[src/rtl/lif_pkg.sv]
// Shared types and defaults for the time-multiplexed LIF neuron scheduler.
// Holds the FSM state encoding and the saturating membrane-update helper.
package lif_pkg;

    typedef enum logic [1:0] {
        IDLE   = 2'd0,
        UPDATE = 2'd1,
        DONE   = 2'd2
    } state_t;

    localparam int          DEF_N_NEURONS  = 4;
    localparam int          DEF_V_W        = 8;
    localparam int unsigned DEF_THRESHOLD  = 200;
    localparam int          DEF_LEAK_SHIFT = 1;
    localparam int          DEF_W_CHAIN    = 255;
    localparam int          DEF_REFRAC     = 2;

    // v - (v >> shift) + i, evaluated one bit wider than the operands and clamped to vmax.
    function automatic logic [31:0] sat_add(
        input logic [31:0] v,
        input logic [31:0] i,
        input int          shift,
        input logic [31:0] vmax
    );
        logic [32:0] sum;
        sum = {1'b0, v - (v >> shift)} + {1'b0, i};
        return (sum > {1'b0, vmax}) ? vmax : sum[31:0];
    endfunction

endpackage

[src/rtl/lif_update_core.sv]
// Purpose: combinational single-neuron LIF update (leak, integrate, fire, refractory).
// Latency: 0 cycles, purely combinational.
// Backpressure: none; the scheduler decides when results are written back.
module lif_update_core
    import lif_pkg::*;
#(
    parameter int          V_W        = DEF_V_W,
    parameter int unsigned THRESHOLD  = DEF_THRESHOLD,
    parameter int          LEAK_SHIFT = DEF_LEAK_SHIFT,
    parameter int          REFRAC     = DEF_REFRAC,
    parameter int          REF_W      = 2
) (
    input  logic [V_W-1:0]   v,
    input  logic [REF_W-1:0] ref_cnt,
    input  logic [V_W-1:0]   isyn,
    output logic [V_W-1:0]   v_next,
    output logic [REF_W-1:0] ref_next,
    output logic             spike
);

    localparam logic [31:0] V_MAX = 32'((64'd1 << V_W) - 64'd1);

    logic [31:0] v_upd;

    always_comb begin
        v_upd    = sat_add(32'(v), 32'(isyn), LEAK_SHIFT, V_MAX);
        v_next   = v_upd[V_W-1:0];
        ref_next = ref_cnt;
        spike    = 1'b0;
        if (ref_cnt != '0) begin
            // Refractory neurons are clamped at rest and ignore their input.
            ref_next = ref_cnt - REF_W'(1);
            v_next   = '0;
        end else if (v_upd >= THRESHOLD) begin
            spike    = 1'b1;
            v_next   = '0;
            ref_next = REF_W'(REFRAC);
        end
    end

endmodule

[src/rtl/lif_step_scheduler.sv]
// Purpose: sequences N_NEURONS chained LIF neurons through one shared update core, one neuron per cycle.
// Latency: step_i in cycle t -> done_o in t+N_NEURONS+1; next step accepted from t+N_NEURONS+2.
// Backpressure: step_i is dropped while busy_o; LIF_SCHED_OVERRUN_EN adds a sticky overrun_o flag for that.
module lif_step_scheduler
    import lif_pkg::*;
#(
    parameter int          N_NEURONS  = DEF_N_NEURONS,
    parameter int          V_W        = DEF_V_W,
    parameter int unsigned THRESHOLD  = DEF_THRESHOLD,
    parameter int          LEAK_SHIFT = DEF_LEAK_SHIFT,
    parameter int          W_CHAIN    = DEF_W_CHAIN,
    parameter int          REFRAC     = DEF_REFRAC
) (
    input  logic                 clk,
    input  logic                 rst,
    input  logic                 step_i,
    input  logic [V_W-1:0]       ext_isyn_i,
    output logic                 busy_o,
    output logic                 done_o,
    output logic [N_NEURONS-1:0] spike_o
`ifdef LIF_SCHED_OVERRUN_EN
    ,
    output logic                 overrun_o,
    input  logic                 clr_overrun_i
`endif
);

    localparam int IDX_W = (N_NEURONS > 1) ? $clog2(N_NEURONS) : 1;
    localparam int REF_W = (REFRAC > 0) ? $clog2(REFRAC + 1) : 1;
    localparam logic [IDX_W-1:0] LAST_IDX = IDX_W'(N_NEURONS - 1);

    state_t state_q, state_d;

    logic [IDX_W-1:0]     idx_q;
    logic [V_W-1:0]       ext_q;
    logic [V_W-1:0]       v_q   [N_NEURONS];
    logic [REF_W-1:0]     ref_q [N_NEURONS];
    logic [N_NEURONS-1:0] scratch_q;
    logic [N_NEURONS-1:0] scratch_upd;
    logic [N_NEURONS-1:0] spike_q;

    logic [V_W-1:0]   core_isyn;
    logic [V_W-1:0]   core_v_next;
    logic [REF_W-1:0] core_ref_next;
    logic             core_spike;

    always_comb begin
        state_d = state_q;
        case (state_q)
            IDLE:    if (step_i) state_d = UPDATE;
            UPDATE:  if (idx_q == LAST_IDX) state_d = DONE;
            DONE:    state_d = IDLE;
            default: state_d = IDLE;
        endcase
    end

    always_ff @(posedge clk) begin
        if (rst) state_q <= IDLE;
        else     state_q <= state_d;
    end

    assign busy_o  = (state_q != IDLE);
    assign done_o  = (state_q == DONE);
    assign spike_o = spike_q;

    // Neuron 0 takes the external drive; every later neuron is driven by its predecessor's spike this step.
    always_comb begin
        core_isyn = '0;
        if (idx_q == '0)                        core_isyn = ext_q;
        else if (scratch_q[idx_q - IDX_W'(1)])  core_isyn = V_W'(W_CHAIN);
    end

    always_comb begin
        scratch_upd        = scratch_q;
        scratch_upd[idx_q] = core_spike;
    end

    lif_update_core #(
        .V_W        (V_W),
        .THRESHOLD  (THRESHOLD),
        .LEAK_SHIFT (LEAK_SHIFT),
        .REFRAC     (REFRAC),
        .REF_W      (REF_W)
    ) u_core (
        .v        (v_q[idx_q]),
        .ref_cnt  (ref_q[idx_q]),
        .isyn     (core_isyn),
        .v_next   (core_v_next),
        .ref_next (core_ref_next),
        .spike    (core_spike)
    );

    always_ff @(posedge clk) begin
        if (rst) begin
            idx_q     <= '0;
            ext_q     <= '0;
            scratch_q <= '0;
            spike_q   <= '0;
            for (int k = 0; k < N_NEURONS; k++) begin
                v_q[k]   <= '0;
                ref_q[k] <= '0;
            end
        end else begin
            case (state_q)
                IDLE: begin
                    if (step_i) begin
                        ext_q     <= ext_isyn_i;
                        idx_q     <= '0;
                        scratch_q <= '0;
                    end
                end
                UPDATE: begin
                    v_q[idx_q]   <= core_v_next;
                    ref_q[idx_q] <= core_ref_next;
                    scratch_q    <= scratch_upd;
                    if (idx_q == LAST_IDX) begin
                        idx_q   <= '0;
                        // Loaded on the way into DONE so spike_o is already valid while done_o is high.
                        spike_q <= scratch_upd;
                    end else begin
                        idx_q <= idx_q + IDX_W'(1);
                    end
                end
                default: ;
            endcase
        end
    end

`ifdef LIF_SCHED_OVERRUN_EN
    // A dropped step outranks a simultaneous clear so no overrun is ever lost.
    always_ff @(posedge clk) begin
        if (rst)                   overrun_o <= 1'b0;
        else if (step_i && busy_o) overrun_o <= 1'b1;
        else if (clr_overrun_i)    overrun_o <= 1'b0;
    end
`endif

endmodule

[config.mk]
export PLATFORM = asap7
export DESIGN_NAME = lif_step_scheduler
export DESIGN_NICKNAME = d
export VERILOG_FILES = /design/src/rtl/lif_pkg.sv /design/src/rtl/lif_update_core.sv /design/src/rtl/lif_step_scheduler.sv
export SDC_FILE = /design/constraint.sdc
export NUM_CORES = 1
export LEC_CHECK = 0
export BUFFER_PORTS_ARGS = -buffer_cell BUFx2_ASAP7_75t_R
export CAP_MARGIN = 20
export CORE_MARGIN = 1.2
export CORE_UTILIZATION = 47
export CORNER = TC
export CTS_CLUSTER_DIAMETER = 30
export DETAILED_ROUTE_END_ITERATION = 10
export GPL_TIMING_DRIVEN = 0
export HOLD_SLACK_MARGIN = 5.0
export PLACE_DENSITY = 0.61
export SLEW_MARGIN = 0
export SYNTH_ARGS = -nofsm -noshare
export SYNTH_HDL_FRONTEND = slang
export SYNTH_SLANG_ARGS = --single-unit
[constraint.sdc]
# times in ps, capacitances in fF
create_clock -name clk -period 1690 [get_ports clk]
set_clock_uncertainty 15 [all_clocks]
set_input_delay 169 -clock clk [delete_from_list [all_inputs] [get_ports clk]]
set_output_delay 169 -clock clk [all_outputs]
set_load 0.5 [all_outputs]
# == Yosys cells after proc, flatten, opt, wreduce, memory -nomap -nowiden ==
# Memories as Yosys holds them, arrays and structs flattened. A register that Yosys moved wholly into a read port is not among the register bits.
# Index checks and enable logic that the tools add are counted.
# word_totals
reg_bits,20
ramBits,40
input_bits,11
output_inout_bits,6
word_cells,71
n_memories,2
# memory_table
name,words,width,read_ports,rd_clocked_by_memory_dff,write_ports,line_no,source
v_q,4,8,1,1,4,lif_step_scheduler.sv:36,logic [V_W-1:0] v_q [N_NEURONS];
ref_q,4,2,1,1,4,lif_step_scheduler.sv:37,logic [REF_W-1:0] ref_q [N_NEURONS];
# classes
addsub,5
order_cmp,5
n_eq_ne,5
muxes,37
n_reduce_logical,12
# ops
op,n
$mux W8,5
$add A32 B8 Y33,1
$gt A33 B8 Y1 const B,1
$ge A32 B8 Y1 const B,1
$mux W32,1
$mux W2,13
$mux W1,11
$sub A8 B7 Y9,1
$pmux W2 S2,2
$pmux W4 S2,1
$reduce_and A2 Y1,4
$reduce_or A8 Y1,1
$lt A2 B3 Y1 const B,2
$reduce_bool A2 Y1,3
$bwmux W4,1
$eq A2 B2 Y1 const B,2
$logic_not A2 Y1,2
$mux W4,1
$ne A2 B2 Y1 const B,2
$sub A2 B1 Y2 const B,2
$add A2 B1 Y2 const B,1
$bmux W1 S2,1
$demux W1 S2,1
$eq A2 B1 Y1 const B,1
other kinds (3),3

# == Logic depth before layout (Yosys ltp) ==
# Gate-level depths: netlist (run 1).
# logic_depth
ltp_word,13
depth_mapped,23
depth_no_buf,19

# == Hierarchy ==
# A second synthesis (run 1) with hierarchy kept.
# unflattened
hier_cells,409
area_unflattened_um2,53.640
# by_module_without_submodules
mod,instances,cells_each,area_each_um2,seq_area_each_um2
lif_step_scheduler,1,311,41.553,17.788
lif_update_core,1,98,12.087,0.000

# == Worst setup path after synthesis (run 1) ==
# Ideal clock, no wire load.
# synth_timing
path_type,register -> register
startpoint,reg with a tool-made name
endpoint,mem v_q[1][0] (netlist bit)
setup_time_ps,18.3
arrival_time_ps,638.2
required_ps,1656.7
path_slack_ps,1018.5
stages_incl_launch_ff,23
n_path_buf,3
synth_period_minus_slack_ps,671.5
cell_sequence,DFFHQNx1 INVx2 BUFx6f AOI211x1 AO211x2 AO21x1 INVx1 FAx1 INVx1 OAI21x1 MAJx2 AOI221x1 NAND3x1 AO32x1 BUFx6f FAx1 XOR2x2 XNOR2x2 NAND2x1 AO31x2 BUFx3 AND4x2 OA21x2
# synth_rtl
item,line_no
"end, declared",lif_step_scheduler.sv:36

==> results of run 1 <==
logic make-up (layout without fill, tap and decap cells):
logic type | after synthesis | after routing
simple gates | 162 | 162
compound gates | 159 | 159
fa+ha+maj | 5 | 5
buf+inv | 80 | 111
flops | 61 | 61
xor+xnor | 10 | 10
worst min path at each step:
stage                           start     endpoint  slack, ps  cells past startpoint
final                     ref_q[3][0]  ref_q[3][0]         38                      1
after global placement     spike_o[2]   spike_o[2]         37                      1
after detailed placement  ref_q[3][0]  ref_q[3][0]         38                      1
after floorplan           ref_q[3][0]  ref_q[3][0]         36                      1
after CTS                 ref_q[3][0]  ref_q[3][0]         38                      1
after global routing      ref_q[3][0]  ref_q[3][0]         39                      1
worst register-to-register path: stages, from the launching register on:
cell      delay (ps)
DFFHQNx1          76
INVx2             35
BUFx6f            33
AOI211x1          25
AO211x2           37
AO21x1            27
INVx1             15
FAx1              35
INVx1             32
OAI21x1           15
MAJx2             30
AOI221x1          19
NAND3x1           26
AO32x1            34
BUFx6f            20
FAx1              17
XOR2x2            38
XNOR2x2           44
NAND2x1           17
AO31x2            40
BUFx3             31
AND4x2            43
AO21x2            24
through the flow:
stage | setup slack [ps] | utilization
floorplan | 1018 | -
global placement | 957 | 0.515
detailed placement | 953 | 0.515
CTS | 954 | 0.530
global route | 932 | 0.530
finish | 952 | 0.530
final cells by class:
cell class                 count  share of cell area
inverter                      47              0.0301
clock buffer                  15              0.0270
buffer                        33              0.0433
timing repair buffer          15              0.0157
multi-input combinational    336               0.593
sequential                    61               0.255
tap                           84              0.0351
clock inverter                 1             0.00105
power by group through the flow:
stage	clock network (W)	logic, W	registers, W
final	0.0000361	0.0000260	0.0000458
after CTS	0.0000364	0.0000260	0.0000458
after global routing	0.0000376	0.0000271	0.0000458
after floorplan	0	0.0000223	0.0000474
after global placement	0	0.0000258	0.0000475
after detailed placement	0	0.0000259	0.0000475
sequential cells by signal, indices dropped and copies added, names as in the netlist, named ones only:
signal,cells
scratch_q,3
v_q,32
state_q,2
ext_q,8
idx_q,2
ref_q,8
spike_o,4
cells in the final DEF (no fill, tap or decap), drive strengths merged, types with 2 or more instances in the layout:
cell    instances
BUF            63
AO221           4
AO211          18
OR3            34
MAJ             3
AO21           26
AOI211         13
AND2           33
OR2            11
NAND3           3
AO31           17
XNOR2           9
OAI22           3
AO32            7
DFFHQN         61
AND3           11
INV            48
AND5            7
OR4             5
AND4           10
OR5             3
OA211          17
FA              2
NOR2           14
AO22            7
AOI22           5
OA21           13
AOI21           4
OAI21          17
NAND2          30
OA31            3
metal layers:
metal | global-route usage | vias up | wire [microns] | part of all wire
M7 | 0 | - | 0 | 0
M6 | 0 | 0 | 0 | 0
M5 | 0.0244 | 0 | 37 | 0.027
M4 | 0.0157 | 33 | 72 | 0.052
M3 | 0.178 | 188 | 695 | 0.50
M2 | 0.202 | 2596 | 584 | 0.42
M1 | - | 1789 | - | -
==> flow_summary.toml, run 1 <==
[routing]
firstDrtPassIters = 4
drtAntennaViolNets = 0
wl_per_cell_microns = 2.35
drt_iter0_drc = 89
route.detailed.drc = 0
via_count = 4606
routed_wl_microns = 1390
viasPerCell = 7.78

[timing]
report.final.slew_viol_count = 0
fin_crit_sh = 0.437
finalSetupViolations = 0
fin_crit_ps = 738
slew_headroom = 0.723
fmax_mhz = 1360
hold_slack_ps = 38.2
rsz0062_at_grt = "false"
hold_violations = 0
fin_tns_setup_ps = 0
worstMarginPinSlew_ps = 88.5

[setup_path]
slowest_delay_ps = 76
crit_arrival_ps = 772
criticalPathCategory = "reg -> reg"
cp_num_buf_inv = 6
required_ps = 1724
cp-endpoint = "v_q[3][0]"
slowest_stage = "DFFHQNx1"
worstPathMaxFanout = 10
ff2ff_setup_slack_ps = 952
crit_family = "compound AO/OA/AOI/OAI gates"
reg2reg_depth = 22
timing.critical_path.cells = "INVx2 -> BUFx6f -> AOI211x1 -> AO211x2 -> AO21x1 -> INVx1 -> FAx1 -> INVx1 -> OAI21x1 -> MAJx2 -> AOI221x1 -> NAND3x1 -> AO32x1 -> BUFx6f -> FAx1 -> XOR2x2 -> XNOR2x2 -> NAND2x1 -> AO31x2 -> BUFx3 -> AND4x2 -> AO21x2"
cp.depth = 22
critPathCaptureType = "flop"
r2r-end = "v_q[3][0]"
start_kind = "flop"

[clock_network]
clk_pin_slew_ps = 21
post-cts-setup-buffers = 0
cts_max_level = 3
cts_hold_buf = 0
clock_path_buffers = 2
ctsResizeCount = 0
cts_tree = "done"
cts_made_buffers = 9
cts_sinks = 61
clockRootBuffer = "BUFx4"
clk_latency_ps = 62

[finish]
fin_area_sq_um = 69.7
n_antenna_cell = 0
final-seq-area_sq_um = 17.8
multi_input_area_sq_um = 41.3
drive_gt1_frac = 0.406
fin_cells = 592
n_fill_cell = 686
nNetsFinal = 516
syn_to_final_growth_pct = 8.56

[synth]
ys_seq_area_frac = 0.277
async_flop_share = 0
avgSynthCellArea_sq_um = 0.135
syn_area_sq_um = 64.2
yosys.area_share.simple = 0.239
synth-xor-area-share = 0.0250
netlist-cell-type-count = 50
ys.flop_type = "DFFHQNx1"
yosysTopAreaCellShare = 0.277
synth.most_common_cell = "DFFHQNx1"
synthAdderAreaFrac = 0.0125
postSynthNetCount = 490
synthTopCellsByArea = "DFFHQNx1 (28%), AO211x2 (6.5%), AO31x2 (6.2%)"
yosys-top-cells-count = "DFFHQNx1 (61), INVx1 (45), OR3x1 (34)"
synth_compound_area_frac = 0.367
synth_comb_area_leader = "compound AO/OA/AOI/OAI gates"
synth.largest_area_cell = "DFFHQNx1"
yosys_register_bits = 61
yosys_warnings = 1
synthCells = 477

[power_and_ir_drop]
power_density_nw_per_um2 = 1550
irDropWorstVdd_mv = 0.501
power.leakage_nw = 64.3
p_seq_frac = 0.424
switchingPower_w = 0.0000318
p_comb_frac = 0.241
swShare = 0.295
p_int_w = 0.0000760
clockPowerShare = 0.335
finalPower_w = 0.000108

[floorplan]
die_area_sq_um = 199
rows = 42
die_h_microns = 14.1
start_util = 0.488
top_level_ports = 17
core-area_sq_um = 132
die_w_microns = 14.1

[global_routing]
overflow = 0
grt_max_degree = 11
grt_pass1_vias = 4077
grt_usage = 0.0868
grt_pass1_wl_microns = 2140

[run]
maxCapViolCount = 0

[placement]
dpl.hpwl_microns = 1070
gp_congestion = 0.566
placed_area_sq_um = 67.8
post-place-cells = 576
port_buffers = 15

[hold_path]
hold_path_class = "reg -> reg"

[run_status]
status = "finished, final reports clean"
Note: power is estimated with default switching activity, not from simulation.
==> inputs of run 2 (changes only) <==
PLACE_DENSITY = 0.64   (was 0.61)
clock period = 660 ps   (was 1690 ps; I/O delays follow)
==> run 2 against run 1 <==
  * Utilization up 1.8 points
  * Global-route usage decreased by 0.14 points
  * Count of clock-buffer cells in the layout did not move
  * Final area is 3.4% higher
  * Sequential cell count did not move
  * Final cell count up 3.5%
  * Via count grew 3.4%
  * Power increased to 2.6 times the previous value
  * Die area is the same
  * Critical path depth unchanged
  * First-iteration DRC count is 31% higher
  * Critical endpoint is now v_q[2][0]
  * Largest power group unchanged
  * Highest routed layer unchanged
==> flow_summary.toml, run 2 (synthesized netlist as in run 1, its figures left out) <==
[finish]
utilization = 0.548
n_fill_cell = 677
largest_register_ffs = 32
top_register = "v_q"
final_common_cell = "DFFHQNx1"
n_antenna_cell = 0
final-seq-area_sq_um = 17.8
largestRegisters = "v_q x32, ext_q x8, ref_q x8"
nNetsFinal = 537
drive_gt1_frac = 0.440
mostFrequentLayoutCells = "DFFHQNx1 (60), INVx1 (41), BUFx2 (35)"
multi_input_area_sq_um = 41.4
syn_to_final_growth_pct = 12.3

[floorplan]
die_h_microns = 14.1
die_w_microns = 14.1
core-area_sq_um = 132
start_util = 0.488
die_area_sq_um = 199
top_level_ports = 17
rows = 42

[routing]
wl_per_cell_microns = 2.24
via_count = 4764
firstDrtPassIters = 4
route.detailed.drc = 0
drtAntennaViolNets = 0
viasPerCell = 7.77
drt_iter0_drc = 117
routed_wl_microns = 1370

[setup_path]
cp_num_buf_inv = 5
crit_family = "compound AO/OA/AOI/OAI gates"
start_kind = "flop"
critPathCaptureType = "flop"
required_ps = 697
slowest_delay_ps = 64
timing.critical_path.cells = "BUFx3 -> BUFx6f -> AND2x4 -> AO211x2 -> AND2x2 -> XNOR2x2 -> INVx2 -> FAx1 -> INVx1 -> OAI21x1 -> MAJx2 -> AOI221x1 -> NAND3x1 -> AO32x1 -> FAx1 -> XOR2x2 -> XNOR2x2 -> NAND2x1 -> AO31x2 -> BUFx6f -> AND4x2 -> OA21x2"
worstPathMaxFanout = 5
criticalPathCategory = "reg -> reg"
crit_arrival_ps = 694
slowest_stage = "DFFHQNx1"

[clock_network]
clockRootBuffer = "BUFx4"
clk_pin_slew_ps = 22
cts_tree = "done"
cts_max_level = 3
clock_path_buffers = 2
cts_made_buffers = 9
clk_latency_ps = 62
cts_sinks = 61
cts_hold_buf = 0

[run]
maxCapViolCount = 0

[run_status]
status = "finished, final reports clean"

[timing]
worstMarginPinSlew_ps = 84.3
report.final.slew_viol_count = 0
fin_crit_sh = 0.995
finalSetupViolations = 0
hold_violations = 0
fmax_mhz = 1520
rsz0062_at_grt = "true"
fin_tns_setup_ps = 0
slew_headroom = 0.737
worst_slack_ps = 3.37
fin_crit_ps = 657

[global_routing]
grt_usage = 0.0853
grt_max_degree = 11
grt_pass1_wl_microns = 2100
grt_pass1_vias = 4231
overflow = 0

[placement]
port_buffers = 15
gp_congestion = 0.552
dpl.hpwl_microns = 1050
place_ws_ps = -63.5

[power_and_ir_drop]
power_density_nw_per_um2 = 3930
irDropWorstVdd_mv = 1.45
power.leakage_nw = 69.4

[hold_path]
hold_path_class = "in -> reg"
-- run 2: path summary, 6_finish.rpt --
path / startpoint / endpoint / slack (ps) / depth (start not counted)
max: flop / v_q[2][0] / 3 / 22
max reg2reg: flop / v_q[2][0] / 3 / 22
min reg2reg: ref_q[3][0] / ref_q[3][0] / 38 / 1
min: ext_isyn_i[0] / ext_q[0] / 18 / 2
-- run 2: final cells by class --
| class | instances | share of cell area |
|---|---|---|
| multi-input combinational | 336 | 0.574 |
| sequential | 61 | 0.247 |
| buffer | 32 | 0.0447 |
| timing repair buffer | 37 | 0.0427 |
| tap | 84 | 0.0340 |
| inverter | 47 | 0.0301 |
| clock buffer | 15 | 0.0267 |
| clock inverter | 1 | 0.00101 |
-- run 2: metrics by stage --
step / total power [W] / cell area, sq um / hold slack, ps / instances
6_report: 0.000283 / 72.1 / 18.3 / 613
5_1_grt: 0.000291 / 72.1 / 14.1 / 613
4_1_cts: 0.000282 / 71.7 / 17.0 / 608
3_5_place_dp: 0.000188 / 68.0 / 38.2 / 576
3_3_place_gp: 0.000188 / 68.0 / 37.7 / 576
2_1_floorplan: 0.000179 / 64.4 / 36.1 / 477
-- run 2: repair_timing --
action	in CTS	in global routing
cloned	1	0
setup buffers	16	5
setup endpoints to repair	36	32
endpoints found under the hold margin	0	0
resized for setup	12	1
pin swaps	10	13
-- run 2: per-layer routing --
metal	vias to the layer above	wire, microns	track usage
M3	238	674	0.173
M1	1831	-	-
M7	-	0	0
M2	2657	560	0.197
M6	0	0	0
M4	38	100	0.0210
M5	0	40	0.0234
-- run 2: power by group --
part            total, W  internal (W)  switching [W]
clock network  0.0000943     0.0000544      0.0000398
registers       0.000117      0.000114     0.00000312
logic          0.0000715     0.0000323      0.0000391
total           0.000283      0.000201      0.0000821
==> inputs of run 3 (changes only) <==
CORE_UTILIZATION = 34   (was 47)
PLACE_DENSITY = 0.49   (was 0.64)
==> run 3 against run 2 <==
  * Sequential cell count is the same
  * Register-to-register slack is essentially flat
  * Largest cell class unchanged
  * Via count shrank 0.19%
  * Hold slack lost 0.72 ps
  * Power grew 6.4%
==> flow_summary.toml, run 3 (synthesized netlist as in run 1, its figures left out) <==
[finish]
syn_to_final_growth_pct = 15.4
largest_register_ffs = 32
final_common_cell = "DFFHQNx1"
top_register = "v_q"
fin_area_sq_um = 74.1
drive_gt1_frac = 0.452
n_fill_cell = 908
mostFrequentLayoutCells = "DFFHQNx1 (60), INVx1 (41), OR3x1 (34), BUFx3 (34), BUFx2 (34)"
n_antenna_cell = 0
largestRegisters = "v_q x32, ext_q x8, ref_q x8"
nNetsFinal = 548

[timing]
finalSetupViolations = 0
report.final.slew_viol_count = 0
fmax_mhz = 1520
worst_slack_ps = 2.25
worstMarginPinSlew_ps = 88.3
fin_crit_sh = 0.997
hold_slack_ps = 17.6
rsz0062_at_grt = "true"
fin_crit_ps = 658
slew_headroom = 0.724
fin_tns_setup_ps = 0
hold_violations = 0

[power_and_ir_drop]
switchingPower_w = 0.0000894
power_density_nw_per_um2 = 4060
p_seq_frac = 0.389
p_comb_frac = 0.243
p_int_w = 0.000212
clockPowerShare = 0.368
irDropWorstVdd_mv = 1.38
swShare = 0.297
power.leakage_nw = 72.0
finalPower_w = 0.000301

[floorplan]
rows = 50
die_area_sq_um = 261
core-area_sq_um = 184
start_util = 0.348
top_level_ports = 17
die_h_microns = 16.1
die_w_microns = 16.1

[global_routing]
grt_pass1_wl_microns = 2280
grt_max_degree = 13
overflow = 0
grt_pass1_vias = 4242
grt_usage = 0.0696

[clock_network]
cts_hold_buf = 0
clk_pin_slew_ps = 23
cts_max_level = 3
cts_tree = "done"
clock_path_buffers = 2
clk_latency_ps = 64
clockRootBuffer = "BUFx4"
cts_made_buffers = 9
cts_sinks = 61

[routing]
drt_iter0_drc = 79
firstDrtPassIters = 3
drtAntennaViolNets = 0
via_count = 4755
viasPerCell = 7.43
route.detailed.drc = 0
wl_per_cell_microns = 2.34
routed_wl_microns = 1500

[hold_path]
hold_path_class = "in -> reg"

[placement]
gp_congestion = 0.580
placed_area_sq_um = 68.4
port_buffers = 15
place_ws_ps = -66.8
dpl.hpwl_microns = 1140

[setup_path]
criticalPathCategory = "reg -> reg"
critPathCaptureType = "flop"
start_kind = "flop"
crit_arrival_ps = 694
worstPathMaxFanout = 10
required_ps = 697

[run_status]
status = "finished, final reports clean"

[run]
maxCapViolCount = 0
## run 3: through the flow
stage,util,instances
2_1_floorplan,-,477
3_3_place_gp,0.371,592
3_5_place_dp,0.371,592
4_1_cts,0.395,626
5_1_grt,0.402,640
6_report,0.402,640
## run 3: final cells by class
class | instances | area, sq um | area share
sequential | 61 | 17.8 | 0.240
tap | 100 | 2.92 | 0.0393
clock inverter | 4 | 0.569 | 0.00767
timing repair buffer | 48 | 4.07 | 0.0549
inverter | 47 | 2.17 | 0.0293
multi-input combinational | 336 | 41.4 | 0.558
clock buffer | 12 | 2.00 | 0.0269
buffer | 32 | 3.22 | 0.0435
## run 3: layer usage
metal / GRT usage / up-vias / routed length, microns
M1: - / 1853 / -
M2: 0.171 / 2705 / 674
M3: 0.136 / 168 / 718
M4: 0.0139 / 29 / 70
M5: 0.0168 / 0 / 33
M6: 0 / 0 / 0
M7: 0 / - / 0
## run 3: what timing repair did
action,in CTS,in global routing
resized for setup,12,2
endpoints found under the hold margin,0,0
setup buffers,18,15
pin swaps,22,16
endpoints found under the setup margin,36,36
gates cloned,1,0
## run 3: final timing paths
check	startpoint	end	slack [ps]	cells after the start
max	flop	v_q[1][0]	2	19
min	ext_isyn_i[7]	ext_q[7]	18	2
max reg2reg	flop	v_q[1][0]	2	19
min reg2reg	ref_q[3][0]	ref_q[3][0]	38	1
## run 3: critical path, cell delays in order, from the launching register on
cell	delay, ps
DFFHQNx1	64
BUFx3	30
BUFx6f	20
BUFx3	24
BUFx3	30
AND2x2	25
AO211x2	28
AND2x2	24
OR4x2	57
NAND3x2	23
AND3x1	27
AO32x1	35
FAx1	24
XOR2x2	39
XNOR2x2	37
NAND2x1	14
AO31x2	38
BUFx6f	24
AND4x2	38
OA21x2	25
## run 3: power groups by stage
stage / Clock [W] / Sequential [W] / Combinational [W]
floorplan: 0 / 0.000121 / 0.0000574
detailed placement: 0 / 0.000122 / 0.0000667
finish: 0.000111 / 0.000117 / 0.0000732
global route: 0.000116 / 0.000117 / 0.0000766
CTS: 0.000112 / 0.000117 / 0.0000708
global placement: 0 / 0.000122 / 0.0000667
